## src/rtl/gpio_bank_pkg.sv

```systemverilog
// Package gpio_bank_pkg: register word addresses and bus widths shared by
// the GPIO bank interface, top level and testbench.
package gpio_bank_pkg;
    localparam int ADDR_W = 4;
    localparam int DATA_W = 32;

    localparam logic [ADDR_W-1:0] ADDR_DATA_IN  = 4'd0;
    localparam logic [ADDR_W-1:0] ADDR_DATA_OUT = 4'd1;
    localparam logic [ADDR_W-1:0] ADDR_OUT_SET  = 4'd2;
    localparam logic [ADDR_W-1:0] ADDR_OUT_CLR  = 4'd3;
    localparam logic [ADDR_W-1:0] ADDR_IRQ_MASK = 4'd4;
    localparam logic [ADDR_W-1:0] ADDR_EDGE_CAP = 4'd5;
    localparam logic [ADDR_W-1:0] ADDR_RISE_EN  = 4'd6;
    localparam logic [ADDR_W-1:0] ADDR_FALL_EN  = 4'd7;
    localparam logic [ADDR_W-1:0] ADDR_TSTAMP   = 4'd8;
endpackage

```

## src/rtl/avalon_gpio_bank_if.sv

```systemverilog
// Interface avalon_gpio_bank_if: Avalon-MM slave bus of the GPIO bank.
//  address   4   word address
//  read      1   read strobe
//  write     1   write strobe
//  writedata 32  write data
//  readdata  32  read data, valid the cycle after read
// Modports: master (interconnect side), slave (peripheral side).
interface avalon_gpio_bank_if;
    import gpio_bank_pkg::*;

    logic [ADDR_W-1:0] address;
    logic              read;
    logic              write;
    logic [DATA_W-1:0] writedata;
    logic [DATA_W-1:0] readdata;

    modport master (output address, output read, output write, output writedata, input readdata);
    modport slave  (input address, input read, input write, input writedata, output readdata);
endinterface

```

## src/rtl/gpio_debounce.sv

```systemverilog
// Module gpio_debounce: one input bit, synchroniser chain followed by a
// stability counter.
//  clk    in  system clock
//  reset  in  synchronous active-high reset
//  i_din  in  asynchronous input bit
//  o_deb  out debounced bit
// The debounced bit toggles once the synchronised bit has differed from it
// for DEBOUNCE_CYCLES consecutive cycles; DEBOUNCE_CYCLES=0 bypasses the counter.
module gpio_debounce #(
    parameter int SYNC_STAGES     = 2,
    parameter int DEBOUNCE_CYCLES = 50000
) (
    input  logic clk,
    input  logic reset,
    input  logic i_din,
    output logic o_deb
);
    logic [SYNC_STAGES-1:0] r_sync;
    logic                   w_synced;

    always_ff @(posedge clk) begin
        if (reset) r_sync <= '0;
        else       r_sync <= {r_sync[SYNC_STAGES-2:0], i_din};
    end

    assign w_synced = r_sync[SYNC_STAGES-1];

    generate
        if (DEBOUNCE_CYCLES == 0) begin : g_bypass
            assign o_deb = w_synced;
        end else begin : g_count
            localparam int CNT_W = (DEBOUNCE_CYCLES > 1) ? $clog2(DEBOUNCE_CYCLES) : 1;
            localparam logic [CNT_W-1:0] CNT_LAST = CNT_W'(DEBOUNCE_CYCLES - 1);

            logic [CNT_W-1:0] r_cnt;
            logic             r_deb;

            // Counter only runs while the input disagrees with the held value;
            // any agreement restarts the stability window.
            always_ff @(posedge clk) begin
                if (reset) begin
                    r_cnt <= '0;
                    r_deb <= 1'b0;
                end else if (w_synced == r_deb) begin
                    r_cnt <= '0;
                end else if (r_cnt == CNT_LAST) begin
                    r_deb <= ~r_deb;
                    r_cnt <= '0;
                end else begin
                    r_cnt <= r_cnt + 1'b1;
                end
            end

            assign o_deb = r_deb;
        end
    endgenerate
endmodule

```

## src/rtl/avalon_gpio_bank.sv

```systemverilog
// Module avalon_gpio_bank: Avalon-MM GPIO peripheral, fixed read latency 1.
//  clk       in   system clock
//  reset     in   synchronous active-high reset
//  bus       slave modport of avalon_gpio_bank_if (address/read/write/writedata/readdata)
//  irq       out  registered level interrupt, |(EDGE_CAP & IRQ_MASK)
//  gpio_in   in   IN_WIDTH asynchronous inputs
//  gpio_out  out  OUT_WIDTH outputs from the DATA_OUT register
// Optional feature macro: GPIO_TIMESTAMP_EN adds a free-running cycle counter
// and the TSTAMP register (address 8); without it address 8 reads 0.
module avalon_gpio_bank
    import gpio_bank_pkg::*;
#(
    parameter int                   IN_WIDTH        = 14,
    parameter int                   OUT_WIDTH       = 10,
    parameter int                   SYNC_STAGES     = 2,
    parameter int                   DEBOUNCE_CYCLES = 50000,
    parameter logic [OUT_WIDTH-1:0] OUT_RESET       = '0
) (
    input  logic                 clk,
    input  logic                 reset,
    avalon_gpio_bank_if.slave    bus,
    output logic                 irq,
    input  logic [IN_WIDTH-1:0]  gpio_in,
    output logic [OUT_WIDTH-1:0] gpio_out
);
    logic [IN_WIDTH-1:0]  w_deb;
    logic [IN_WIDTH-1:0]  r_deb_prev;
    logic [OUT_WIDTH-1:0] r_out;
    logic [IN_WIDTH-1:0]  r_irq_mask;
    logic [IN_WIDTH-1:0]  r_edge_cap;
    logic [IN_WIDTH-1:0]  r_rise_en;
    logic [IN_WIDTH-1:0]  r_fall_en;
    logic                 r_irq;
    logic [DATA_W-1:0]    r_readdata;
    logic [DATA_W-1:0]    w_rd_mux;
    logic [DATA_W-1:0]    w_tstamp;
    logic [IN_WIDTH-1:0]  w_cap_set;
    logic [IN_WIDTH-1:0]  w_cap_clr;
    logic [IN_WIDTH-1:0]  w_cap_next;
    logic                 w_unused;

    genvar gi;
    generate
        for (gi = 0; gi < IN_WIDTH; gi++) begin : g_in
            gpio_debounce #(
                .SYNC_STAGES     (SYNC_STAGES),
                .DEBOUNCE_CYCLES (DEBOUNCE_CYCLES)
            ) u_deb (
                .clk   (clk),
                .reset (reset),
                .i_din (gpio_in[gi]),
                .o_deb (w_deb[gi])
            );
        end
    endgenerate

    // Upper writedata bits beyond the channel widths are don't-care.
    assign w_unused = ^bus.writedata;

    always_comb begin
        w_cap_clr  = (bus.write && bus.address == ADDR_EDGE_CAP) ? bus.writedata[IN_WIDTH-1:0] : '0;
        w_cap_set  = (w_deb & ~r_deb_prev & r_rise_en) | (~w_deb & r_deb_prev & r_fall_en);
        // New edges are OR-ed in after the clear so a coincident event survives.
        w_cap_next = (r_edge_cap & ~w_cap_clr) | w_cap_set;
    end

    always_ff @(posedge clk) begin
        if (reset) begin
            r_deb_prev <= '0;
            r_out      <= OUT_RESET;
            r_irq_mask <= '0;
            r_edge_cap <= '0;
            r_rise_en  <= '0;
            r_fall_en  <= '0;
            r_irq      <= 1'b0;
        end else begin
            r_deb_prev <= w_deb;
            r_edge_cap <= w_cap_next;
            r_irq      <= |(r_edge_cap & r_irq_mask);
            if (bus.write) begin
                unique case (bus.address)
                    ADDR_DATA_OUT: r_out      <= bus.writedata[OUT_WIDTH-1:0];
                    ADDR_OUT_SET:  r_out      <= r_out | bus.writedata[OUT_WIDTH-1:0];
                    ADDR_OUT_CLR:  r_out      <= r_out & ~bus.writedata[OUT_WIDTH-1:0];
                    ADDR_IRQ_MASK: r_irq_mask <= bus.writedata[IN_WIDTH-1:0];
                    ADDR_RISE_EN:  r_rise_en  <= bus.writedata[IN_WIDTH-1:0];
                    ADDR_FALL_EN:  r_fall_en  <= bus.writedata[IN_WIDTH-1:0];
                    default: ;
                endcase
            end
        end
    end

`ifdef GPIO_TIMESTAMP_EN
    logic [DATA_W-1:0] r_cycle;
    logic [DATA_W-1:0] r_tstamp;

    // Only the first event after EDGE_CAP was fully cleared is stamped.
    always_ff @(posedge clk) begin
        if (reset) begin
            r_cycle  <= '0;
            r_tstamp <= '0;
        end else begin
            r_cycle <= r_cycle + 1'b1;
            if (r_edge_cap == '0 && w_cap_next != '0) r_tstamp <= r_cycle;
        end
    end

    assign w_tstamp = r_tstamp;
`else
    assign w_tstamp = '0;
`endif

    always_comb begin
        w_rd_mux = '0;
        unique case (bus.address)
            ADDR_DATA_IN:  w_rd_mux[IN_WIDTH-1:0]  = w_deb;
            ADDR_DATA_OUT: w_rd_mux[OUT_WIDTH-1:0] = r_out;
            ADDR_IRQ_MASK: w_rd_mux[IN_WIDTH-1:0]  = r_irq_mask;
            ADDR_EDGE_CAP: w_rd_mux[IN_WIDTH-1:0]  = r_edge_cap;
            ADDR_RISE_EN:  w_rd_mux[IN_WIDTH-1:0]  = r_rise_en;
            ADDR_FALL_EN:  w_rd_mux[IN_WIDTH-1:0]  = r_fall_en;
            ADDR_TSTAMP:   w_rd_mux                = w_tstamp;
            default:       w_rd_mux                = '0;
        endcase
    end

    always_ff @(posedge clk) begin
        if (reset)         r_readdata <= '0;
        else if (bus.read) r_readdata <= w_rd_mux;
    end

    assign bus.readdata = r_readdata;
    assign irq          = r_irq;
    assign gpio_out     = r_out;
endmodule

```

## src/flat_wrapper.sv

```systemverilog
// flat-port wrapper written by rule: the top's interface ports become plain ports
module avalon_gpio_bank_flat import gpio_bank_pkg::*;
#(
    parameter int                   IN_WIDTH        = 14,
    parameter int                   OUT_WIDTH       = 10,
    parameter int                   SYNC_STAGES     = 2,
    parameter int                   DEBOUNCE_CYCLES = 50000,
    parameter logic [OUT_WIDTH-1:0] OUT_RESET       = '0
)
  (clk, reset, irq, gpio_in, gpio_out, bus_address, bus_read, bus_write, bus_writedata, bus_readdata);
  avalon_gpio_bank_if bus_i ();
  input  logic clk;
  input  logic reset;
  output logic irq;
  input  logic [IN_WIDTH-1:0] gpio_in;
  output logic [OUT_WIDTH-1:0] gpio_out;
  input wire logic [$bits(bus_i.address)-1:0] bus_address;
  input wire logic [$bits(bus_i.read)-1:0] bus_read;
  input wire logic [$bits(bus_i.write)-1:0] bus_write;
  input wire logic [$bits(bus_i.writedata)-1:0] bus_writedata;
  output wire logic [$bits(bus_i.readdata)-1:0] bus_readdata;
  assign bus_i.address = bus_address;
  assign bus_i.read = bus_read;
  assign bus_i.write = bus_write;
  assign bus_i.writedata = bus_writedata;
  assign bus_readdata = bus_i.readdata;
  avalon_gpio_bank #(.IN_WIDTH(IN_WIDTH), .OUT_WIDTH(OUT_WIDTH), .SYNC_STAGES(SYNC_STAGES), .DEBOUNCE_CYCLES(DEBOUNCE_CYCLES), .OUT_RESET(OUT_RESET)) u_core (.clk(clk), .reset(reset), .bus(bus_i), .irq(irq), .gpio_in(gpio_in), .gpio_out(gpio_out));
endmodule
```

## config.mk

```make
export PLATFORM = asap7
export DESIGN_NAME = avalon_gpio_bank_flat
export DESIGN_NICKNAME = d
export VERILOG_FILES = /design/src/rtl/gpio_bank_pkg.sv /design/src/rtl/avalon_gpio_bank_if.sv /design/src/rtl/gpio_debounce.sv /design/src/rtl/avalon_gpio_bank.sv /design/src/flat_wrapper.sv
export SDC_FILE = /design/constraint.sdc
export NUM_CORES = 1
export LEC_CHECK = 0
export ABC_CLOCK_PERIOD_IN_PS = 1070
export BUFFER_PORTS_ARGS = -buffer_cell BUFx2_ASAP7_75t_R
export CAP_MARGIN = 15
export CORE_MARGIN = 1
export CORE_UTILIZATION = 30
export CORNER = WC
export DETAILED_ROUTE_END_ITERATION = 16
export SLEW_MARGIN = 20
export SYNTH_ARGS = -nofsm -noshare
export SYNTH_HDL_FRONTEND = slang
export SYNTH_HIERARCHICAL = 1
export SYNTH_MINIMUM_KEEP_SIZE = 0
export SYNTH_SLANG_ARGS = --single-unit
```

## constraint.sdc

```tcl
# times in ps, capacitances in fF
create_clock -name clk -period 1070 [get_ports clk]
set_input_delay 107 -clock clk [delete_from_list [all_inputs] [get_ports clk]]
set_output_delay 107 -clock clk [all_outputs]
set_load 1 [all_outputs]
```

==> flow_metrics.py, run 1 <==
metrics = {
    "setup_path": {
        "critPathKind": "input port to flip-flop",
        "r2r_slack_ps": 621,
        "cp.required_ps": 1186,
        "worstPathMaxFanout": 19,
        "crit_path_top_delay_cell": "OR4x1",
        "cp-end-kind": "flip-flop",
        "cp-start-kind": "input port",
        "worstPathCellList": "BUFx2 -> NAND2x1 -> OR4x1 -> BUFx2 -> NAND2x1 -> OA211x2",
        "slowest_delay_ps": 133,
        "arrival_ps": 629,
    },
    "synthesis": {
        "synthTopCellsByArea": "DFFHQNx1, AND4x2, NAND2x1, OR3x1, INVx1",
        "syn-mean-instance-area_um2": 0.136,
        "yosys_warnings": 47,
        "synth.distinct_cells": 41,
        "syn_area_um2": 262,
        "ys_seq_elements": 361,
        "synth_top_area_cell": "DFFHQNx1",
        "synth.yosys.seq_area_share_pct": 40.2,
        "synth_top_area_share_pct": 40.2,
        "async_flop_share_pct": 0,
        "ys.flop_type": "DFFHQNx1",
        "synth_cells": 1926,
    },
    "sta": {
        "rsz0062_at_grt": "no",
        "period_share_pct": 47.9,
        "fin_crit_ps": 513,
        "slew_headroom_pct": 27.2,
        "worst_pin_slew_ps": 233,
        "final-max-slew-violation-count": 0,
        "finalHoldViolCount": 0,
        "clock_skew_ps": 14.6,
        "max_freq_ghz": 1.95,
        "fin_setup_tns_ps": 0,
        "setup_viol": 0,
    },
    "place": {
        "dp.cells": 2135,
        "hpwl_mm": 3.47,
        "io_buffers": 60,
        "place_congestion": 0.545,
    },
    "cells_and_area": {
        "layout_commonest_cell": "DFFHQNx1",
        "post_layout_nonfiller_instances": 2181,
        "synthToLayoutAreaGrowth_pct": 3.18,
        "fin_util_pct": 31.1,
        "layout_common_cells": "DFFHQNx1, INVx1, NAND2x1",
        "final_nets": 1948,
        "antenna_cells": 0,
        "drive_gt1_share_pct": 30.6,
    },
    "route": {
        "dr.pass1.iters": 4,
        "m2_length_mm": 2.11,
        "drt-initial-drc-count": 381,
        "wl_m4_um": 301,
        "wl_mm": 4.98,
        "drc": 0,
        "vias_per_cell": 7.74,
        "vias": 16900,
        "dr_wl_m3_mm": 2.38,
        "ant_nets": 0,
        "wire_per_inst_um": 2.28,
    },
    "die": {
        "dieArea_um2": 994,
        "ios": 97,
        "die_h_um": 31.5,
        "std_cell_rows": 109,
        "fp.dieW_um": 31.5,
        "core_area_um2": 868,
        "start_util_pct": 30.1,
    },
    "power": {
        "p_leak_nw": 3370,
        "p_comb_share_pct": 4.2,
        "swShare_pct": 21.4,
        "ir_worst_vdd_mv": 1.15,
        "p_switching_w": 0.000126,
        "internal-power_w": 0.000461,
        "p_seq_share_pct": 54.5,
        "power_frac_clock_pct": 41.3,
        "p_per_area_mw_per_mm2": 2190,
    },
    "clocking": {
        "root_buffer": "BUFx8",
        "post_cts_resized": 0,
        "cts_tree": "built",
        "cts_setup_buffers": 0,
        "clk_latency_ps": 135,
        "clockBufferDepth": 3,
        "path_clk_slew_ps": 24,
        "numCtsBuffers": 21,
        "clock-sinks": 361,
        "cts.htree.levels": 1,
    },
    "run": {
        "maxCapViolations": 0,
    },
    "global_route": {
        "grt_pass1_vias": 15700,
        "grt_pass1_wl_mm": 7.82,
        "grt_max_degree": 49,
        "grt_usage_pct": 5.81,
        "grt-ovfl-total": 0,
    },
    "run_status": {
        "outcome": "finished clean",
    },
    "hold_path": {
        "min_path_type": "input port to flip-flop",
    },
}
[what timing repair did]
item | CTS | global route
setup endpoints to repair | 0 | 0
endpoints found under the hold margin | 6 | 3
hold buffers | 6 | 3
[sequential cells by signal, indices dropped and copies added, names as in the netlist]
signal and count:
u_core/r_rise_en 14, u_core/g_in.u_deb/r_sync 28, u_core/bus.readdata 14, u_core/r_irq_mask 14, u_core/g_in.u_deb/o_deb 14, u_core/irq 1, u_core/gpio_out 10, u_core/r_deb_prev 14
u_core/r_edge_cap 14, u_core/g_in.u_deb/g_count.r_cnt 224, u_core/r_fall_en 14
[layer usage]
| metal | vias up | GRT usage, % |
|---|---|---|
| M1 | 6734 | - |
| M2 | 9346 | 14.0 |
| M3 | 701 | 11.5 |
| M4 | 88 | 1.33 |
| M5 | 2 | 1.48 |
| M6 | 0 | 0 |
| M7 | - | 0 |
[final cells by class]
class | count | area [µm²]
fillers | 3720 | 598
repair buffers | 77 | 5.83
multi-input cells | 1217 | 132
well taps | 273 | 7.96
inverters | 198 | 8.73
tie cells | 18 | 0.787
clock buffers | 34 | 8.68
flip-flops and latches | 361 | 105
clock inverters | 3 | 0.350
[power by group through the flow]
stage	registers, W	logic [W]	clock network [W]
floorplan	0.000332	0.0000211	0
global route	0.000322	0.0000260	0.000258
global placement	0.000333	0.0000239	0
detailed placement	0.000333	0.0000242	0
CTS	0.000322	0.0000246	0.000248
finish	0.000322	0.0000247	0.000244
[critical path, delay by kind of cell]
family,cells,cell delay (ps)
buffers and inverters,2,178
AO/OA/AOI/OAI,1,58
AND/OR/NAND/NOR,3,276
[Yosys cell counts, types with 2 or more instances]
cell type,count
BUFx12f,3
BUFx6f,46
AND4x2,130
AND3x2,52
OR3x1,130
OR5x2,13
OR4x1,69
AND4x1,24
INVx1,196
NOR3x1,16
AO31x2,13
XNOR2x2,28
AOI21x1,24
OA211x2,48
XOR2x2,41
OA222x2,4
AOI211x1,13
NOR2x1,55
OR2x2,38
OA221x2,8
AOI221x1,14
BUFx4f,2
AND5x1,27
DFFHQNx1,361
AND3x1,65
OAI22x1,7
BUFx3,27
NAND2x1,164
BUFx2,71
OR5x1,29
OAI21x1,45
AND2x2,45
AO21x1,64
OR4x2,26
OA21x2,19
AOI22x1,4
[logic make-up after synthesis]
kind of cell	Yosys count	share of synthesized area, %
AND/OR/NAND/NOR	884	33.4
flip-flops	361	40.2
AO/OA/AOI/OAI	264	12.9
other	1	0.0167
buffers and inverters	347	9.17
XOR/XNOR	69	4.23
[final timing paths]
kind                                                             from                                      to  cells past startpoint
worst max-delay path                                   bus_address[1]                     u_core/r_fall_en[4]                      6
worst min-delay path                                       gpio_in[3]          u_core/g_in[3].u_deb/r_sync[0]                      2
worst min register to register         u_core/g_in[0].u_deb/r_sync[0]          u_core/g_in[0].u_deb/r_sync[1]                      1
worst max register to register  u_core/g_in[9].u_deb/g_count.r_cnt[0]  u_core/g_in[9].u_deb/g_count.r_cnt[11]                      4
[stage by stage]
stage | hold slack [ps] | cell area, µm² | setup slack, ps | total power (W)
after global routing | 1.14 | 270 | 553 | 0.000605
after CTS | 0.129 | 270 | 575 | 0.000595
after detailed placement | 72.3 | 260 | 444 | 0.000357
final | 6.40 | 270 | 557 | 0.000590
after floorplan | 70.2 | 262 | 630 | 0.000353
after global placement | 72.2 | 260 | 454 | 0.000357
(Power assumes the default switching activity.)
==> run 2: changes to the inputs <==
ABC_CLOCK_PERIOD_IN_PS = 450   (was 1070)
clock period = 450 ps   (was 1070 ps; I/O delays follow)
==> run 2 against run 1 <==
Effect of this change: cell count grew 5.6%; clock skew shrank 2.1 ps; setup slack lost 520 ps; power grew 140%; critical endpoint is now u_core/g_in[12].u_deb/o_deb; routed wire length grew 2.1%; sequential power grew 140%; via count grew 2.8%; critical path depth shrank 3; non-clock buffer count grew 123; largest power group unchanged; die area is the same; count of clock-buffer cells in the layout shrank 2; core utilization grew 1.1 points.
==> flow_metrics.py, run 2 (synthesis gave the netlist of run 1 again) <==
metrics = {
    "route": {
        "dr.pass1.iters": 4,
        "vias_per_cell": 7.53,
        "drc": 0,
        "ant_nets": 0,
        "vias": 17300,
        "wl_m4_um": 304,
        "m2_length_mm": 2.15,
        "dr_wl_m3_mm": 2.49,
        "wl_mm": 5.09,
        "wire_per_inst_um": 2.21,
        "drt-initial-drc-count": 443,
    },
    "sta": {
        "finalHoldViolCount": 0,
        "period_share_pct": 92.5,
        "clock_skew_ps": 12.5,
        "fin_setup_tns_ps": 0,
        "setup_viol": 0,
        "rsz0062_at_grt": "no",
        "final-max-slew-violation-count": 0,
        "fin_crit_ps": 416,
        "max_freq_ghz": 2.40,
        "worst_pin_slew_ps": 208,
        "slew_headroom_pct": 35.1,
    },
    "cells_and_area": {
        "final_nets": 2071,
        "layout_commonest_cell": "DFFHQNx1",
        "largest_register_ffs": 224,
        "design_area_um2": 279,
        "nFillCells": 3817,
        "post_layout_nonfiller_instances": 2303,
        "regMostFlops": "u_core/g_in.u_deb/g_count.r_cnt",
        "drive_gt1_share_pct": 34.8,
        "synthToLayoutAreaGrowth_pct": 6.72,
        "layout_common_cells": "DFFHQNx1, BUFx2, INVx1",
        "antenna_cells": 0,
        "reg.largest.list": "u_core/g_in.u_deb/g_count.r_cnt: 224 flops, u_core/g_in.u_deb/r_sync: 28 flops",
    },
    "global_route": {
        "grt_max_degree": 33,
        "grt_pass1_vias": 16300,
        "grt-ovfl-total": 0,
        "grt_usage_pct": 5.99,
        "grt_pass1_wl_mm": 8.08,
    },
    "place": {
        "place_congestion": 0.554,
        "placed_area_um2": 264,
        "hpwl_mm": 3.61,
        "io_buffers": 60,
        "dp.cells": 2186,
    },
    "die": {
        "die_h_um": 31.5,
        "ios": 97,
        "dieArea_um2": 994,
        "start_util_pct": 30.1,
        "std_cell_rows": 109,
        "core_area_um2": 868,
        "fp.dieW_um": 31.5,
    },
    "clocking": {
        "cts_tree": "built",
        "numCtsBuffers": 21,
        "path_clk_slew_ps": 26,
        "clock-sinks": 361,
        "clk_latency_ps": 130,
        "cts_setup_buffers": 0,
        "cts_hold_buf": 75,
        "post_cts_resized": 0,
        "root_buffer": "BUFx8",
        "clockBufferDepth": 3,
        "cts.htree.levels": 1,
    },
    "hold_path": {
        "min_path_type": "input port to flip-flop",
    },
    "power": {
        "p_per_area_mw_per_mm2": 5050,
        "swShare_pct": 21.2,
        "p_switching_w": 0.000299,
        "power_frac_clock_pct": 41.0,
        "p_comb_share_pct": 4.8,
        "power_w": 0.00141,
        "ir_worst_vdd_mv": 2.30,
        "p_leak_nw": 3520,
        "p_seq_share_pct": 54.1,
        "internal-power_w": 0.00111,
    },
    "setup_path": {
        "cp-end-kind": "flip-flop",
        "cp.required_ps": 551,
        "arrival_ps": 517,
        "critPathKind": "flip-flop to flip-flop",
        "worstPathMaxFanout": 16,
        "cp-start-kind": "flip-flop",
    },
    "run": {
        "maxCapViolations": 0,
    },
    "run_status": {
        "outcome": "finished clean",
    },
}
[run 2: cell types whose count changed in the layout (fill, tap and decap cells not counted), sizes merged]
cell / previous run / this run
BUF: 111 / 232
CKINVDC: 0 / 1
[run 2: worst max-delay path, cell delays in order, from the launching register on]
cell and delay (ps):
DFFHQNx1 98, OR5x1 116, OR5x2 139, AOI211x1 31
[run 2: final cells by class]
class	instances	area (µm²)	share of cell area [%]
Sequential cell	361	105	37.7
Tie cell	18	0.787	0.282
Inverter	198	8.73	3.13
Clock inverter	4	0.539	0.193
Multi-Input combinational cell	1217	132	47.4
Tap cell	273	7.96	2.85
Timing Repair Buffer	200	14.9	5.34
Clock buffer	32	8.68	3.11
[run 2: metrics by stage]
stage	setup WS [ps]	utilization [%]	hold WS, ps
2_1_floorplan	9.54	-	37.8
4_1_cts	37.7	32.1	0.0384
3_3_place_gp	39.4	30.4	72.1
5_1_grt	23.2	32.2	0.288
3_5_place_dp	33.4	30.4	72.4
6_report	33.7	32.2	5.19
[run 2: final timing paths]
check,startpoint,to,slack [ps],cells past startpoint
worst min-delay path,bus_writedata[0],u_core/r_fall_en[0],5,3
worst max-delay path,u_core/g_in[12].u_deb/g_count.r_cnt[2],u_core/g_in[12].u_deb/o_deb,34,3
worst min register to register,u_core/g_in[3].u_deb/r_sync[0],u_core/g_in[3].u_deb/r_sync[1],62,1
worst max register to register,u_core/g_in[12].u_deb/g_count.r_cnt[2],u_core/g_in[12].u_deb/o_deb,34,3
[run 2: power groups by stage]
stage | clock [W] | combinational (W) | sequential, W
global placement | 0 | 0.0000574 | 0.000789
floorplan | 0 | 0.0000465 | 0.000789
detailed placement | 0 | 0.0000579 | 0.000789
CTS | 0.000590 | 0.0000675 | 0.000764
finish | 0.000579 | 0.0000680 | 0.000764
global route | 0.000612 | 0.0000718 | 0.000763
[run 2: metal layers]
metal	global-route usage (%)	up-vias	part of all wire, %
M7	0	-	0
M6	0	0	0
M5	1.20	0	2.7
M4	1.14	94	6.0
M3	12.3	672	49
M2	14.4	9590	42
M1	-	6979	-
